[src/rtl/spi_arb_pkg.sv]
// Shared types for the SPI frame arbiter: FSM state encoding and round-robin pointer width.
package spi_arb_pkg;

    typedef enum logic [1:0] {
        IDLE  = 2'd0,
        ISSUE = 2'd1,
        BUSY  = 2'd2
    } arb_state_t;

    // Pointer is sized for the largest supported channel count so every NUM_CH shares one width.
    localparam int unsigned MAX_CH = 16;
    localparam int unsigned PTR_W  = $clog2(MAX_CH);

endpackage

[src/rtl/spi_frame_arbiter_rr_pick.sv]
// Combinational round-robin picker: first eligible channel searching upward from last+1, wrapping.
module rr_pick
    import spi_arb_pkg::*;
#(
    parameter int NUM_CH = 4
) (
    input  logic [NUM_CH-1:0] eligible,
    input  logic [PTR_W-1:0]  last,
    output logic [NUM_CH-1:0] winner,
    output logic [PTR_W-1:0]  winner_idx,
    output logic              any_valid
);

    logic [31:0]    elig_ext;
    logic [PTR_W:0] cand;

    assign elig_ext = 32'(eligible);

    always_comb begin
        winner     = '0;
        winner_idx = '0;
        any_valid  = 1'b0;
        cand       = '0;
        for (int i = 1; i <= NUM_CH; i++) begin
            cand = (PTR_W+1)'(last) + (PTR_W+1)'(i);
            if (cand >= (PTR_W+1)'(NUM_CH)) begin
                cand = cand - (PTR_W+1)'(NUM_CH);
            end
            if (!any_valid && elig_ext[cand]) begin
                any_valid  = 1'b1;
                winner     = NUM_CH'(1) << cand;
                winner_idx = cand[PTR_W-1:0];
            end
        end
    end

endmodule

[src/rtl/spi_frame_arbiter.sv]
// Shares one SPI serializer among NUM_CH requesters: round-robin grant, load handshake,
// frame tracking with ISSUE timeout, and per-channel chip-select routing.
//
//   state | meaning
//   IDLE  | no frame owned; arbitrate when serializer ready and a channel is eligible
//   ISSUE | word latched, load request held until serializer drops ready (or timeout)
//   BUSY  | serializer shifting the frame; wait for ready to return, then pulse done
module spi_frame_arbiter
    import spi_arb_pkg::*;
#(
    parameter int NUM_CH    = 4,
    parameter int DATA_SIZE = 32,
    parameter int TIMEOUT   = 1024
) (
    input  logic                        i_Clock,
    input  logic                        i_Reset,
    input  logic [NUM_CH-1:0]           i_Enable,
    input  logic [NUM_CH-1:0]           i_Req,
    input  logic [NUM_CH*DATA_SIZE-1:0] i_Data,
    output logic [NUM_CH-1:0]           o_Grant,
    output logic [NUM_CH-1:0]           o_Done,
    output logic                        o_Timeout,
    output logic                        o_Ser_Data_Ready,
    output logic [DATA_SIZE-1:0]        o_Ser_Data,
    input  logic                        i_Ser_Ready,
    input  logic                        i_Ser_CS,
    output logic [NUM_CH-1:0]           o_CS
);

    localparam int TW = $clog2(TIMEOUT) + 1;

    arb_state_t          state, state_nxt;
    logic [NUM_CH-1:0]   grant_r;
    logic [PTR_W-1:0]    last_r;
    logic [TW-1:0]       tmo_cnt;

    logic [NUM_CH-1:0]   eligible;
    logic [NUM_CH-1:0]   winner;
    logic [PTR_W-1:0]    winner_idx;
    logic                any_valid;
    logic [DATA_SIZE-1:0] winner_data;
    logic                tmo_hit;

    logic [NUM_CH-1:0]   grant_pulse_nxt;
    logic [NUM_CH-1:0]   done_nxt;
    logic                tmo_nxt;
    logic                data_ready_nxt;
    logic                load_word;
    logic                grant_clr;

    assign eligible = i_Req & i_Enable;
    assign tmo_hit  = (tmo_cnt == TW'(TIMEOUT - 1));

    rr_pick #(
        .NUM_CH (NUM_CH)
    ) u_rr_pick (
        .eligible   (eligible),
        .last       (last_r),
        .winner     (winner),
        .winner_idx (winner_idx),
        .any_valid  (any_valid)
    );

    always_comb begin
        winner_data = '0;
        for (int k = 0; k < NUM_CH; k++) begin
            if (winner[k]) begin
                winner_data = i_Data[k*DATA_SIZE +: DATA_SIZE];
            end
        end
    end

    always_ff @(posedge i_Clock) begin
        if (i_Reset) begin
            state <= IDLE;
        end else begin
            state <= state_nxt;
        end
    end

    always_comb begin
        state_nxt = state;
        case (state)
            IDLE: begin
                if (i_Ser_Ready && any_valid) begin
                    state_nxt = ISSUE;
                end
            end
            ISSUE: begin
                if (!i_Ser_Ready) begin
                    state_nxt = BUSY;
                end else if (tmo_hit) begin
                    state_nxt = IDLE;
                end
            end
            BUSY: begin
                if (i_Ser_Ready) begin
                    state_nxt = IDLE;
                end
            end
            default: state_nxt = IDLE;
        endcase
    end

    // A falling ready sample wins over a coincident timeout: the serializer has taken the word.
    always_comb begin
        grant_pulse_nxt = '0;
        done_nxt        = '0;
        tmo_nxt         = 1'b0;
        data_ready_nxt  = 1'b0;
        load_word       = 1'b0;
        grant_clr       = 1'b0;
        case (state)
            IDLE: begin
                if (i_Ser_Ready && any_valid) begin
                    grant_pulse_nxt = winner;
                    data_ready_nxt  = 1'b1;
                    load_word       = 1'b1;
                end
            end
            ISSUE: begin
                if (!i_Ser_Ready) begin
                    data_ready_nxt = 1'b0;
                end else if (tmo_hit) begin
                    tmo_nxt   = 1'b1;
                    grant_clr = 1'b1;
                end else begin
                    data_ready_nxt = 1'b1;
                end
            end
            BUSY: begin
                if (i_Ser_Ready) begin
                    done_nxt  = grant_r;
                    grant_clr = 1'b1;
                end
            end
            default: begin
                grant_clr = 1'b1;
            end
        endcase
    end

    always_ff @(posedge i_Clock) begin
        if (i_Reset) begin
            o_Grant          <= '0;
            o_Done           <= '0;
            o_Timeout        <= 1'b0;
            o_Ser_Data_Ready <= 1'b0;
            o_Ser_Data       <= '0;
            grant_r          <= '0;
            last_r           <= PTR_W'(NUM_CH - 1);
            tmo_cnt          <= '0;
        end else begin
            o_Grant          <= grant_pulse_nxt;
            o_Done           <= done_nxt;
            o_Timeout        <= tmo_nxt;
            o_Ser_Data_Ready <= data_ready_nxt;
            if (load_word) begin
                o_Ser_Data <= winner_data;
                grant_r    <= winner;
                last_r     <= winner_idx;
                tmo_cnt    <= '0;
            end else begin
                if (grant_clr) begin
                    grant_r <= '0;
                end
                if (state == ISSUE) begin
                    tmo_cnt <= tmo_cnt + TW'(1);
                end
            end
        end
    end

    // Only the owning channel sees the serializer's chip select; everyone else stays deselected.
    assign o_CS = ~grant_r | {NUM_CH{i_Ser_CS}};

endmodule

[config.mk]
export PLATFORM = ihp-sg13g2
export DESIGN_NAME = spi_frame_arbiter
export DESIGN_NICKNAME = d
export VERILOG_FILES = /design/src/rtl/spi_arb_pkg.sv /design/src/rtl/spi_frame_arbiter_rr_pick.sv /design/src/rtl/spi_frame_arbiter.sv
export SDC_FILE = /design/constraint.sdc
export NUM_CORES = 1
export LEC_CHECK = 0
export ABC_CLOCK_PERIOD_IN_PS = 1600
export BUFFER_PORTS_ARGS = -buffer_cell sg13g2_buf_4
export CAP_MARGIN = 20
export CELL_PAD_IN_SITES_DETAIL_PLACEMENT = 1
export CELL_PAD_IN_SITES_GLOBAL_PLACEMENT = 1
export CORE_UTILIZATION = 35
export DETAILED_ROUTE_END_ITERATION = 10
export GPL_TIMING_DRIVEN = 1
export PLACE_DENSITY_LB_ADDON = 0.1
export RECOVER_POWER = 25
export SYNTH_ARGS = -nofsm -noshare
export SYNTH_HDL_FRONTEND = slang
export SYNTH_SLANG_ARGS = --single-unit
[constraint.sdc]
create_clock -name i_Clock -period 1.6 [get_ports i_Clock]
set_clock_uncertainty 0.15 [all_clocks]
set_input_delay 0.32 -clock i_Clock [delete_from_list [all_inputs] [get_ports i_Clock]]
set_output_delay 0.32 -clock i_Clock [all_outputs]
set_load 0.005 [all_outputs]
[ihp-sg13g2_excerpts/config.mk]
# Excerpt of ihp-sg13g2/config.mk
# The design's config.mk overrides what is set with ?=.
export DONT_USE_CELLS += \
sg13g2_lgcp_1 \
sg13g2_sighold \
sg13g2_slgcp_1 \
sg13g2_dfrbp_2
export MIN_ROUTING_LAYER    ?= Metal2
export MAX_ROUTING_LAYER    ?= Metal5
[ihp-sg13g2_excerpts/tech.lef]
# Excerpt of ihp-sg13g2/lef/sg13g2_tech.lef
LAYER Metal2
  TYPE ROUTING ;
  DIRECTION VERTICAL ;
  PITCH 0.48 ;
  WIDTH 0.20 ;
END Metal2
LAYER Metal3
  TYPE ROUTING ;
  DIRECTION HORIZONTAL ;
  PITCH 0.42 ;
  WIDTH 0.20 ;
END Metal3
LAYER Metal4
  TYPE ROUTING ;
  DIRECTION VERTICAL ;
  PITCH 0.48 ;
  WIDTH 0.20 ;
END Metal4
LAYER Metal5
  TYPE ROUTING ;
  DIRECTION HORIZONTAL ;
  PITCH 0.42 ;
  WIDTH 0.20 ;
END Metal5
# Excerpt of ihp-sg13g2/lef/sg13g2_stdcell.lef
SITE CoreSite
  CLASS CORE ;
  SIZE 0.48 BY 3.78 ;
END CoreSite
[ihp-sg13g2_excerpts/setRC.tcl]
# Excerpt of ihp-sg13g2/setRC.tcl
# Resistance in kohm and capacitance in pF, per um of wire. Final timing uses extracted values instead.
set_layer_rc -layer Metal2 -resistance 2.53519E-03 -capacitance 1.69121E-04
set_layer_rc -layer Metal3 -resistance 1.54329E-03 -capacitance 1.82832E-04
set_layer_rc -layer Metal4 -resistance 6.31424E-04 -capacitance 1.66454E-04
set_layer_rc -layer Metal5 -resistance 6.84051E-04 -capacitance 8.57431E-05
set_wire_rc -signal -resistance 2.07259E-03 -capacitance 1.73072E-04
set_wire_rc -clock -resistance 2.48603E-03 -capacitance 1.44812E-04
[ihp-sg13g2_excerpts/cells.lib]
/* An excerpt, not the whole library; the values are those that the flow read. It holds, for a
   selection of cell families, the type with the most total area after synthesis of run 1. It also
   covers part of the worst setup path after synthesis of run 1. Delay tables are given for some
   arcs of that path, cut to the rows and columns near its slews and loads. Of an arc's conditions,
   only those that set its delay on the path are kept. Other cells, attributes and tables are
   omitted. */
/* ihp-sg13g2/lib/sg13g2_stdcell_typ_1p20V_25C.lib */
library (sg13g2_stdcell_typ_1p20V_25C) {
  delay_model : table_lookup;
  capacitive_load_unit (1,pf);
  leakage_power_unit : "1pW";
  time_unit : "1ns";
  voltage_unit : "1V";
  input_threshold_pct_fall : 50;
  input_threshold_pct_rise : 50;
  nom_temperature : 25;
  nom_voltage : 1.2;
  output_threshold_pct_fall : 50;
  output_threshold_pct_rise : 50;
  slew_lower_threshold_pct_fall : 20;
  slew_lower_threshold_pct_rise : 20;
  slew_upper_threshold_pct_fall : 80;
  slew_upper_threshold_pct_rise : 80;
  operating_conditions (sg13g2_stdcell_typ_1p20V_25C) {
    process : 1;
    temperature : 25;
    voltage : 1.2;
  }
  lu_table_template (TIMING_DELAY_7x7ds1) {
    variable_1 : input_net_transition;
    variable_2 : total_output_net_capacitance;
  }
  cell (sg13g2_a22oi_1) {
    area : 10.8486;
    cell_leakage_power : 138.865;
    pin (Y) {
      direction : "output";
      function : "!((A1*A2)+(B1*B2))";
      timing () {
        related_pin : "B1";
        timing_sense : negative_unate;
        timing_type : combinational;
        when : "(A1 * !A2)";
        cell_fall (TIMING_DELAY_7x7ds1) {
          index_1 ("0.0186, 0.0966, 0.174");
          index_2 ("0.001, 0.0234");
          values ( \
            "0.0392895, 0.132523", \
            "0.0650739, 0.169775", \
            "0.0807496, 0.201356" \
          );
        }
      }
    }
    pin (A1) {
      direction : "input";
      capacitance : 0.00310361;
    }
    pin (A2) {
      direction : "input";
      capacitance : 0.00309569;
    }
    pin (B1) {
      direction : "input";
      capacitance : 0.00303787;
    }
    pin (B2) {
      direction : "input";
      capacitance : 0.00301539;
    }
  }
  cell (sg13g2_buf_8) {
    area : 23.5872;
    pin (X) {
      direction : "output";
      function : "A";
      timing () {
        related_pin : "A";
        timing_sense : positive_unate;
        timing_type : combinational;
        cell_rise (TIMING_DELAY_7x7ds1) {
          index_1 ("0.3294, 0.6408");
          index_2 ("0.001, 0.1872, 0.312");
          values ( \
            "0.153844, 0.234287, 0.277558", \
            "0.202884, 0.292883, 0.335451" \
          );
        }
      }
    }
    pin (A) {
      direction : "input";
      capacitance : 0.00856578;
    }
  }
  cell (sg13g2_dfrbpq_1) {
    area : 48.9888;
    cell_leakage_power : 510.516;
    pin (Q) {
      direction : "output";
      function : "IQ";
    }
    pin (CLK) {
      direction : "input";
      capacitance : 0.00276968;
    }
    pin (D) {
      direction : "input";
      capacitance : 0.00141962;
    }
    pin (RESET_B) {
      direction : "input";
      capacitance : 0.00508666;
    }
    ff (IQ,IQN) {
      clear : "RESET_B'";
      clocked_on : "CLK";
      next_state : "D";
    }
  }
  cell (sg13g2_nand3_1) {
    area : 9.072;
    cell_leakage_power : 87.1848;
    pin (Y) {
      direction : "output";
      function : "!(A*B*C)";
      timing () {
        related_pin : "C";
        timing_sense : negative_unate;
        timing_type : combinational;
        cell_rise (TIMING_DELAY_7x7ds1) {
          index_1 ("0.0186, 0.0966, 0.174");
          index_2 ("0.001, 0.0234");
          values ( \
            "0.0313866, 0.0958941", \
            "0.0617536, 0.139592", \
            "0.0792797, 0.175198" \
          );
        }
      }
    }
    pin (A) {
      direction : "input";
      capacitance : 0.00287977;
    }
    pin (B) {
      direction : "input";
      capacitance : 0.00300949;
    }
    pin (C) {
      direction : "input";
      capacitance : 0.00297917;
    }
  }
  cell (sg13g2_nor2_1) {
    area : 7.2576;
    cell_leakage_power : 82.9235;
    pin (Y) {
      direction : "output";
      function : "!(A+B)";
    }
    pin (A) {
      direction : "input";
      capacitance : 0.00304068;
    }
    pin (B) {
      direction : "input";
      capacitance : 0.00291906;
    }
  }
  cell (sg13g2_nor2_2) {
    area : 10.8864;
    pin (Y) {
      direction : "output";
      function : "!(A+B)";
      timing () {
        related_pin : "B";
        timing_sense : negative_unate;
        timing_type : combinational;
        cell_fall (TIMING_DELAY_7x7ds1) {
          index_1 ("0.0966, 0.174, 0.3294, 0.6408");
          index_2 ("0.001, 0.0234");
          values ( \
            "0.0386333, 0.0870498", \
            "0.0485818, 0.112864", \
            "0.060578, 0.150354", \
            "0.0757694, 0.202549" \
          );
        }
      }
    }
    pin (A) {
      direction : "input";
      capacitance : 0.00580332;
    }
    pin (B) {
      direction : "input";
      capacitance : 0.00560432;
    }
  }
}
# After elaboration in Yosys (flattened, before gate mapping)
# Cells that the tools add are included.
# W data, S select, Z words.
# word_totals
register_bits	63
latchBits	0
mem_bits_rw	0
rom_bits	0
in_bits	140
out_inout_bits	46
elab_cells	102
memories	0
# op_classes
addsub	9
n_mul	0
n_div	0
order_cmp	8
n_eq_ne	6
n_shift	4
muxes	44
bitwise	8
reduce_logical	14
# op_table
operator	n
$mux W32	4
$mux W4	10
$lt A5 B6 Y1 const B	4
$bmux W1 S5	4
$ge A5 B3 Y1 const B	4
$mux W5	4
$shl A1 B5 Y4 const A	4
$sub A5 B3 Y5 const B	4
$mux W1	15
$add A11 B1 Y11 const B	1
$eq A11 B10 Y1 const B	1
$add A4 B2 Y5 const B	2
$mux W2	4
$pmux W2 S3	1
$reduce_or A3 Y1	2
$add A4 B1 Y5 const B	1
$add A4 B3 Y5 const B	1
$not A1 Y1	5
$and A4 B4 Y4	1
$logic_and A1 B1 Y1	4
$ne A2 B2 Y1 const B	2
$not A4 Y4	1
$or A4 B4 Y4	1
$reduce_or A2 Y1	2
9 further kinds	11

# Logic depth before layout (Yosys ltp)
# Gate-level depths: netlist of run 1.
# logic_depth
ltp_word	19
ltp_mapped	8
ltp_nobuf	5

# Modules after synthesis
# A second synthesis of run 1 with hierarchy kept.
# hier_totals
cells_unflattened	487
area_unflattened_um2	7441.3
# by_module_without_submodules
mod	n_inst	cells_each	area_each_um2	seq_area_each_um2
spi_frame_arbiter	1	403	6543.3	3086.3
rr_pick	1	84	898.0	0.0

# Least setup slack after synthesis of run 1
# No wires, ideal clock.
# synth_timing
kind	input port to flip-flop
startpoint	input i_Enable[3]
endpoint	register o_Ser_Data[11]
setup_time_ns	0.120
t_arrival_ns	1.160
required_ns	1.330
path_slack_ns	0.170
path_stages	6
path_buffers	1
path_cell_list	a22oi_1 nor2_2 nor4_2 buf_8 a22oi_1 nand3_1
# synth_via
elab_chain_cells	17
word_cells_on_any_way	30
cone_classes	22 x mux; 1 x bitwise; 7 x reduce/logical
# synth_lines
element	line	rtl
from (decl)	spi_frame_arbiter.sv:17	input logic [NUM_CH-1:0] i_Enable,
$and A4 B4 Y4 (*)	spi_frame_arbiter.sv:51	assign eligible = i_Req & i_Enable;
$bmux W1 S5	spi_frame_arbiter_rr_pick.sv:29	if (!any_valid && elig_ext[cand]) begin
$mux W1 (implied by the code)	spi_frame_arbiter_rr_pick.sv:29	
$mux W1	spi_frame_arbiter_rr_pick.sv:29	
$logic_not A1 Y1	spi_frame_arbiter_rr_pick.sv:29	
$logic_and A1 B1 Y1	spi_frame_arbiter_rr_pick.sv:29	
$mux W1	spi_frame_arbiter_rr_pick.sv:29	
$logic_not A1 Y1	spi_frame_arbiter_rr_pick.sv:29	
$logic_and A1 B1 Y1	spi_frame_arbiter_rr_pick.sv:29	
$mux W1	spi_frame_arbiter_rr_pick.sv:29	
$logic_not A1 Y1	spi_frame_arbiter_rr_pick.sv:29	
$logic_and A1 B1 Y1	spi_frame_arbiter_rr_pick.sv:29	
$mux W4	spi_frame_arbiter_rr_pick.sv:29	
$mux W32 (4 in series)	spi_frame_arbiter.sv:67	if (winner[k]) begin
to (signal assigned)	spi_frame_arbiter.sv:159	o_Ser_Data <= winner_data;
to (decl)	spi_frame_arbiter.sv:24	output logic [DATA_SIZE-1:0] o_Ser_Data,
# Mark *: on every way between the ends. The rest lies on a longest branch, timed or not. The select of a mux whose other input is x is not followed.
# A chain may end at the register's enable or synchronous reset.

# Final worst setup path of run 1
# layout_timing
startpoint	register last_r[1]
endpoint	register o_Ser_Data[19]
# layout_via
elab_chain_cells	19
word_cells_on_any_way	49
cone_classes	8 x add/sub; 4 x order compare; 4 x shift; 26 x mux; 7 x reduce/logical
# layout_lines
element	line	rtl
from (decl)	spi_frame_arbiter.sv:34	logic [PTR_W-1:0] last_r;
from (signal assigned)	spi_frame_arbiter.sv:151	last_r <= PTR_W'(NUM_CH - 1);
from (signal assigned)	spi_frame_arbiter.sv:161	last_r <= winner_idx;
$add A4 B1 Y5	spi_frame_arbiter_rr_pick.sv:25	cand = (PTR_W+1)'(last) + (PTR_W+1)'(i);
$sub A5 B3 Y5 or $ge A5 B3 Y1 (tied branches)	spi_frame_arbiter_rr_pick.sv:27, spi_frame_arbiter_rr_pick.sv:26	
$mux W5	spi_frame_arbiter_rr_pick.sv:26	if (cand >= (PTR_W+1)'(NUM_CH)) begin
$bmux W1 S5	spi_frame_arbiter_rr_pick.sv:29	
$mux W1 (implied by the code)	spi_frame_arbiter_rr_pick.sv:29	
$mux W1	spi_frame_arbiter_rr_pick.sv:29	
$logic_not A1 Y1	spi_frame_arbiter_rr_pick.sv:29	
$logic_and A1 B1 Y1	spi_frame_arbiter_rr_pick.sv:29	
$mux W1	spi_frame_arbiter_rr_pick.sv:29	
$logic_not A1 Y1	spi_frame_arbiter_rr_pick.sv:29	
$logic_and A1 B1 Y1	spi_frame_arbiter_rr_pick.sv:29	
$mux W1	spi_frame_arbiter_rr_pick.sv:29	
$logic_not A1 Y1	spi_frame_arbiter_rr_pick.sv:29	
$logic_and A1 B1 Y1	spi_frame_arbiter_rr_pick.sv:29	
$mux W4	spi_frame_arbiter_rr_pick.sv:29	
$mux W32 (4 in series)	spi_frame_arbiter.sv:67	
# Parallel ways exist; a longest one is shown, timed or not. The select of a mux whose other input is x is not followed.

# Cells and area after synthesis of run 1, for the excerpt's cell types
# synth_cell_usage
cell	n	total_area_um2
dfrbpq_1	61	2988.3
a22oi_1	61	661.8
nand3_1	68	616.9
nor2_1	17	123.4
buf_8	3	70.8
nor2_2	1	10.9
other types (27)	140	1353.5
all cells	351	5825.5

# Slew, load and delay along the worst setup path after synthesis of run 1
# No wires, ideal clock.
# synth_launch
kind	input port to flip-flop
port_arrival_ns	0.3200
# synth_arcs
cell	pins	edge_in_out	input_transition_ns	fanout	load_pF	arc_delay_ns	out_arrival_ns
a22oi_1	A2 to Y	fall to rise	0.0000	6	0.0209	0.1697	0.4897
nor2_2	B to Y	rise to fall	0.2107	1	0.0056	0.0660	0.5557
nor4_2	C to Y	fall to rise	0.0481	7	0.0388	0.3284	0.8841
buf_8	A to X	rise to rise	0.3794	10	0.0318	0.1753	1.0593
a22oi_1	B1 to Y	rise to fall	0.0449	1	0.0029	0.0560	1.1154
nand3_1	C to Y	fall to rise	0.0495	1	0.0014	0.0447	1.1601
# synth_path_end
t_arrival_ns	1.1601
required_ns	1.3305
path_slack_ns	0.1704

==> summary.md, run 1 <==
| Metric | Value |
|---|---|
| Worst R2R Start | last_r[1] |
| Final setup TNS | 0 ps |
| Worst path cell trace | buf_2 > nand3b_1 > a21oi_1 > nor4_2 > buf_8 > buf_2 > a22oi_1 > nand3_1 |
| Antenna violations before repair | 0 |
| CTS tree | done |
| Longest Clk Path Bufs | 2 |
| Wire length per cell | 29.8 um |
| Post-synthesis cell type count | 33 |
| Core Rows | 33 |
| I/O Buffers | 185 |
| Slew of the pin with the lowest slew margin | 312 ps |
| Final period util | 0.913 |
| Synth area leader | dfrbpq_1 |
| Initial core utilization | 0.363 |
| Final hold violation count | 0 |
| Final worst path period need | 1460 ps |
| Total gr overflow | 0 |
| I/O Pins | 186 |
| Syn_area_per_cell | about 17 um2 |
| Flop and latch count out of synthesis | 61 |
| Worst Setup EP | o_Ser_Data[19] |
| Tap cells | 0 |
| Final setup viols | 0 |
| Fmax | 684 MHz |
| Antenna diodes | 0 |
| Max VDD drop | 8.37 mV |
| Hold WC Path Type | primary input to register |
| Min Hold Slack | between 20 and 25 ps |
| Detail-routed via count per cell | 5.60 |
| Top_reg_cell synth | dfrbpq_1 |
| Die area | 26900 um2 |
| Worst path slowest cell | dfrbpq_1 |
| Clock Latency Late Sink | 330 ps |
| Worst Setup SP | last_r[1] |
| Max cap viols | 0 |
| Layout cell share with drive strength beyond 1 | 0.335 |
| Post-synthesis sequential area ratio | 0.513 |
| Global-route wire length before repair | 28.0 mm |
| CP Data Required Time | around 1700 ps |
| Clock transition at path regs | 30 ps |
| HPWL after detailed placement | 16.1 mm |
| 1st-iter DRT viols | between 150 and 200 |
| RSZ-0062 raised after global routing | false |
| Reg-to-reg slack, setup | 140 ps |
| Crit Path Class | register to register |
| CORE AREA | between 15000 and 20000 um2 |
| Leakage | 416 nW |
| Cell Area, Synth | 5830 um2 |
| Gate Count Post-Synth | 351 |
| R2R Path End | o_Ser_Data[19] |
| Synth area leaders | dfrbpq_1 51%, a22oi_1 11%, nand3_1 11% |
| Total number of vias | 3557 |
| Final nets | around 770 |
| Yosys warns | 1 |
| CP Max Fanout | 8 |
| Relative slew slack | 0.876 |
| Slowest stage delay, CP | 270 ps |
| Failing checks | max-fanout violations |
| Max-fanout violation count | 1 |
| Commonest cells in the netlist | 68 x nand3_1, 61 x a22oi_1, 61 x dfrbpq_1 |
| Antenna-violating nets left | 0 |
| Most common cell in the netlist | nand3_1 |
| Clock sink count | approximately 60 |
| Crit path capture type | register |
| Placer Congestion | 0.604 |
| Die X | 164 um |
| R2r worst-path depth | 8 |
| CP startpoint kind | register |
| Detailed Route WL | 18.9 mm |
| Area Growth Syn to Fin | 65.1% |
| 1st-pass router iterations | 4 |
| Pin count of the biggest net entering global routing | 17 |
| Final worst setup slack | 139 ps |
| Outcome | finished with violations |
| Cts bufs inserted | 17 |
| Worst slack, placed | 4.67 ps |
| Synth top area share | 0.513 |
| Power Density | 417 nW/um2 |
| GRT Util Overall | 0.0962 |
| Clk root buf | buf_4 |
| Vias in the first global route | 3833 |
| Pins Over Slew Limit | 0 |
| Most frequent CP cell | buf_2 |
| Die Ht | about 160 um |
| H-tree Lvls | 4 |
| # DRC | 0 |
| Worst EP arrival | 1520 ps |
[layout make-up]
class | count | area, um2
Fill cell | 1091 | 6420
Inverter | 10 | 54.4
Timing Repair Buffer | 227 | 3180
Sequential cell | 61 | 2990
Multi-Input combinational cell | 256 | 2550
Clock inverter | 3 | 16.3
Clock buffer | 17 | 392
Tie cell | 61 | 443
[cells by family (layout without fill, tap and decap cells)]
kind of cell,count (synthesis),count (layout),synth area share
compound gates,79,79,0.147
xor+xnor,12,12,0.0299
buf+inv,33,257,0.0486
flops,61,61,0.513
simple gates,164,164,0.258
mux,1,1,0.00311
other cells,1,61,0.00125
[layout by cell type (no fill, tap or decap), drive strengths merged]
| cell | n |
|---|---|
| nor4 | 4 |
| nor2 | 18 |
| nor3 | 3 |
| nand4 | 10 |
| and2 | 10 |
| or3 | 2 |
| xor2 | 6 |
| dlygate4sd3 | 2 |
| dfrbpq | 61 |
| mux2 | 1 |
| nand3b | 6 |
| and4 | 1 |
| and3 | 2 |
| nand2b | 5 |
| dlygate4sd2 | 19 |
| xnor2 | 6 |
| a21oi | 5 |
| a22oi | 61 |
| nand3 | 68 |
| or2 | 2 |
| o21ai | 8 |
| buf | 223 |
| a221oi | 3 |
| a21o | 2 |
| inv | 13 |
| tiehi | 61 |
| nand2 | 30 |
| nor2b | 3 |
[per-stage QoR]
stage | area [um2] | util | instances | total power [W]
finish | 9620 | 0.600 | 635 | 0.00402
global route | 9620 | 0.600 | 635 | 0.00416
CTS | 9630 | 0.600 | 635 | 0.00404
detailed placement | 9190 | 0.572 | 613 | 0.00282
global placement | 9190 | 0.572 | 613 | 0.00281
floorplan | 6260 | - | 411 | 0.00243
[worst min path at each step]
stage                           from              to  slack [ps]  cells after the start
after floorplan           grant_r[0]       o_Done[0]         120                      1
after global placement    grant_r[3]       o_Done[3]         130                      1
after detailed placement  grant_r[0]       o_Done[0]         140                      1
after CTS                 i_Data[45]  o_Ser_Data[13]          10                      3
after global routing      i_Data[56]  o_Ser_Data[24]           2                      3
final                     i_Data[36]   o_Ser_Data[4]          20                      3
[registers in the layout, summed over array words and instances (netlist names)]
signal and count:
grant_r 4, o_Grant 4, o_Ser_Data_Ready 1, tmo_cnt 11, state 2, o_Done 4, last_r 2, o_Ser_Data 32
o_Timeout 1
[power by group]
group / switching, W / internal (W) / total (W)
Combinational: 0.000234 / 0.000339 / 0.000573
Sequential: 0.0000403 / 0.00219 / 0.00223
Clock: 0.000458 / 0.000757 / 0.00122
[repair_timing]
item,in CTS,in global routing
resized for setup,0,1
setup buffers,0,0
hold buffers,2,0
setup endpoints to repair,0,2
endpoints found under the hold margin,1,0
[routing by layer]
| layer | part of all wire | wire [um] | GRT usage |
|---|---|---|---|
| Metal2 | 0.54 | 10200 | 0.252 |
| Metal3 | 0.44 | 8330 | 0.144 |
| Metal4 | 0.023 | 432 | 0 |
| Metal5 | 0 | 0 | 0 |
[worst max-delay path, delay by kind of cell (launching register included)]
family	cells	cell delay [ps]
flip-flops	1	270
AO/OA/AOI/OAI	2	200
buffers and inverters	3	400
AND/OR/NAND/NOR	3	300
Power figures use the tool's default switching activity.
==> run 2, diff against run 1 <==
Settings changed: CELL_PAD_IN_SITES_DETAIL_PLACEMENT 1 to not set, CELL_PAD_IN_SITES_GLOBAL_PLACEMENT 1 to not set, CORE_UTILIZATION 35 to 47, PLACE_DENSITY set to 0.82, PLACE_DENSITY_LB_ADDON 0.1 to not set.
==> run 2 against run 1 <==
The run still ends with max-fanout violations unresolved. Global-route usage is 2.5 points higher. Utilization is 20 points higher. Routed wire length is 1.2% higher. Sequential share of layout area is 0.13 points lower. Die area is 20% lower. Critical path type unchanged. Largest power group unchanged. Highest routed layer is now Metal5.
==> summary.md, run 2 (synthesized netlist as in run 1, its figures left out) <==
| Metric | Value |
|---|---|
| CP Data Required Time | 1650 ps (was 1660 ps) |
| Total number of vias | 3817 (was 3557) |
| Cts bufs inserted | 17 (unchanged) |
| Die area | 21400 um2 (was 26900 um2) |
| CP Max Fanout | 8 (unchanged) |
| CORE AREA | 12200 um2 (was 16000 um2) |
| Wire length per cell | 29.6 um (was 29.8 um) |
| CP startpoint kind | register (unchanged) |
| CTS tree | done (unchanged) |
| # DRC | 0 (unchanged) |
| H-tree Lvls | 4 (unchanged) |
| Final hold violation count | 0 (unchanged) |
| R2R Path End | o_Ser_Data[1] (was o_Ser_Data[19]) |
| Antenna diodes | 0 (unchanged) |
| Util after Layout | 0.795 (was 0.600) |
| Sw Pwr | 0.000721 W (was 0.000732 W) |
| I/O Buffers | 185 (unchanged) |
| Slew of the pin with the lowest slew margin | 295 ps (was 312 ps) |
| Largest Register | o_Ser_Data (unchanged) |
| Detailed Route WL | 19.1 mm (was 18.9 mm) |
| Largest regs | o_Ser_Data (32), tmo_cnt (11) (unchanged) |
| CP Buf/Inv Count | 3 (unchanged) |
| Seq pwr share | 0.556 (was 0.555) |
| Power Density | 414 nW/um2 (was 417 nW/um2) |
| HPWL after detailed placement | 15.9 mm (was 16.1 mm) |
| Fmax | 679 MHz (was 684 MHz) |
| Int Power | 0.00328 W (about the same) |
| Worst R2R Start | last_r[1] (unchanged) |
| Final Cell Area | 9660 um2 (was 9620 um2) |
| Clk root buf | buf_4 (unchanged) |
| Worst EP arrival | 1520 ps (about the same) |
| Crit Path Class | register to register (unchanged) |
| Largest register FFs | 32 (unchanged) |
| Clock Latency Late Sink | 330 ps (about the same) |
| Final period util | 0.921 (was 0.913) |
| Worst Setup SP | last_r[1] (unchanged) |
| Slowest stage delay, CP | 250 ps (was 270 ps) |
| Initial core utilization | 0.479 (was 0.363) |
| Hold WC Path Type | primary input to register (unchanged) |
| I/O Pins | 186 (unchanged) |
| Combinational group share of total power | 0.145 (was 0.143) |
| Cell Area, Placed | 9170 um2 (was 9190 um2) |
| Reg-to-reg slack, setup | 130 ps (was 140 ps) |
| Tap cells | 0 (unchanged) |
| Dpl cells | 620 (was 613) |
| Total gr overflow | 0 (unchanged) |
| RSZ-0062 raised after global routing | false (unchanged) |
| Min Hold Slack | 27.5 ps (was 23.9 ps) |
| Max cap viols | 0 (unchanged) |
| Failing checks | max-fanout violations (unchanged) |
| Worst Setup EP | o_Ser_Data[1] (was o_Ser_Data[19]) |
| Die X | 146 um (was 164 um) |
| Pin count of the biggest net entering global routing | 17 (unchanged) |
| Global-route wire length before repair | 28.4 mm (was 28.0 mm) |
| Area Growth Syn to Fin | 65.8% (was 65.1%) |
| Relative slew slack | 0.882 (was 0.876) |
| Max-fanout violation count | 1 (unchanged) |
| Antenna-violating nets left | 0 (unchanged) |
| Clock transition at path regs | 30 ps (about the same) |
| Leakage | 241 nW (was 416 nW) |
| Crit path capture type | register (unchanged) |
| Clock sink count | 61 (unchanged) |
| Antenna violations before repair | 0 (unchanged) |
| R2r worst-path depth | 8 (unchanged) |
| 1st-pass router iterations | 5 (was 4) |
| Placer Congestion | 0.577 (was 0.604) |
| GRT Util Overall | 0.122 (was 0.0962) |
| Non-filler instance count after layout | 646 (was 635) |
| Longest Clk Path Bufs | 2 (unchanged) |
| Detail-routed via count per cell | 5.91 (was 5.60) |
| Final nets | 785 (was 774) |
| Commonest non-fill, non-tap cell in the layout | buf_4 (unchanged) |
| Worst path cell trace | buf_1 > nand3_1 > a21oi_1 > nor4_2 > buf_8 > buf_1 > a22oi_1 > nand3_1 (was buf_2 > nand3b_1 > a21oi_1 > nor4_2 > buf_8 > buf_2 > a22oi_1 > nand3_1) |
| Pins Over Slew Limit | 0 (unchanged) |
| Most frequent cells in the layout | 165 x buf_4, 68 x nand3_1, 61 x a22oi_1, 61 x dfrbpq_1, 61 x tiehi (was 169 x buf_4, 68 x nand3_1, 61 x a22oi_1, 61 x dfrbpq_1, 61 x tiehi) |
| Worst path slowest cell | dfrbpq_1 (unchanged) |
| Max VDD drop | 7.63 mV (was 8.37 mV) |
| Clock power share | 0.299 (was 0.303) |
| 1st-iter DRT viols | 223 (was 180) |
| Vias in the first global route | 3766 (was 3833) |
| Crit. path cell count | 8 (unchanged) |
| Final setup TNS | 0 ps (unchanged) |
| Outcome | finished with violations (unchanged) |
| Sw frac | 0.180 (was 0.182) |
| Die Ht | 146 um (was 164 um) |
| Critical path's top delay family | buffers and inverters (unchanged) |
| Core Rows | 29 (was 33) |
| Layout cell share with drive strength beyond 1 | 0.324 (was 0.335) |
| Final worst path period need | 1470 ps (was 1460 ps) |
| Final setup viols | 0 (unchanged) |
## run 2: worst min path at each step
stage / start / to / slack [ps] / depth (start not counted)
floorplan: grant_r[0] / o_Done[0] / 120 / 1
global placement: grant_r[2] / o_Done[2] / 130 / 1
detailed placement: grant_r[0] / o_Done[0] / 140 / 1
CTS: i_Reset / state[1] / 3 / 2
global route: i_Data[60] / o_Ser_Data[28] / 4 / 3
finish: i_Data[50] / o_Ser_Data[18] / 30 / 3
## run 2: what timing repair did
item / in CTS / in global routing
hold endpoints to repair: 1 / 5
resized for setup: 0 / 0
hold buffers: 1 / 5
setup buffers: 0 / 0
## run 2: area by class of cell
cell class | count | area, um2
timing repair buffer | 238 | 3220
inverter | 10 | 54.4
sequential | 61 | 2990
multi-input combinational | 256 | 2550
clock inverter | 3 | 16.3
tie | 61 | 443
clock buffer | 17 | 392
fill | 493 | 2490
## run 2: layer usage
layer | global-route usage | wire length (um) | up-vias
Metal1 | - | - | 1877
Metal2 | 0.332 | 10100 | 1789
Metal3 | 0.173 | 8020 | 149
Metal4 | 0.00151 | 1000 | 2
Metal5 | 0 | 15 | -
## run 2: worst reg2reg max path: stages (launching register included)
cell      delay [ps]
dfrbpq_1         250
buf_1            160
nand3_1          120
a21oi_1          130
nor4_2            70
buf_8             90
buf_1            140
a22oi_1          130
nand3_1          100
## run 2: power groups by stage
stage	Sequential (W)	Combinational, W	Clock [W]
after CTS	0.00223	0.000571	0.00122
after detailed placement	0.00225	0.000565	0
after global placement	0.00225	0.000553	0
after global routing	0.00223	0.000622	0.00129
final	0.00223	0.000579	0.00120
after floorplan	0.00224	0.000191	0
## run 2: through the flow
step / setup slack [ps] / total power, W
2_1_floorplan: 170 / 0.00243
3_3_place_gp: -20.0 / 0.00280
3_5_place_dp: -59.6 / 0.00281
4_1_cts: 130 / 0.00402
5_1_grt: 9.99 / 0.00415
6_report: 127 / 0.00401
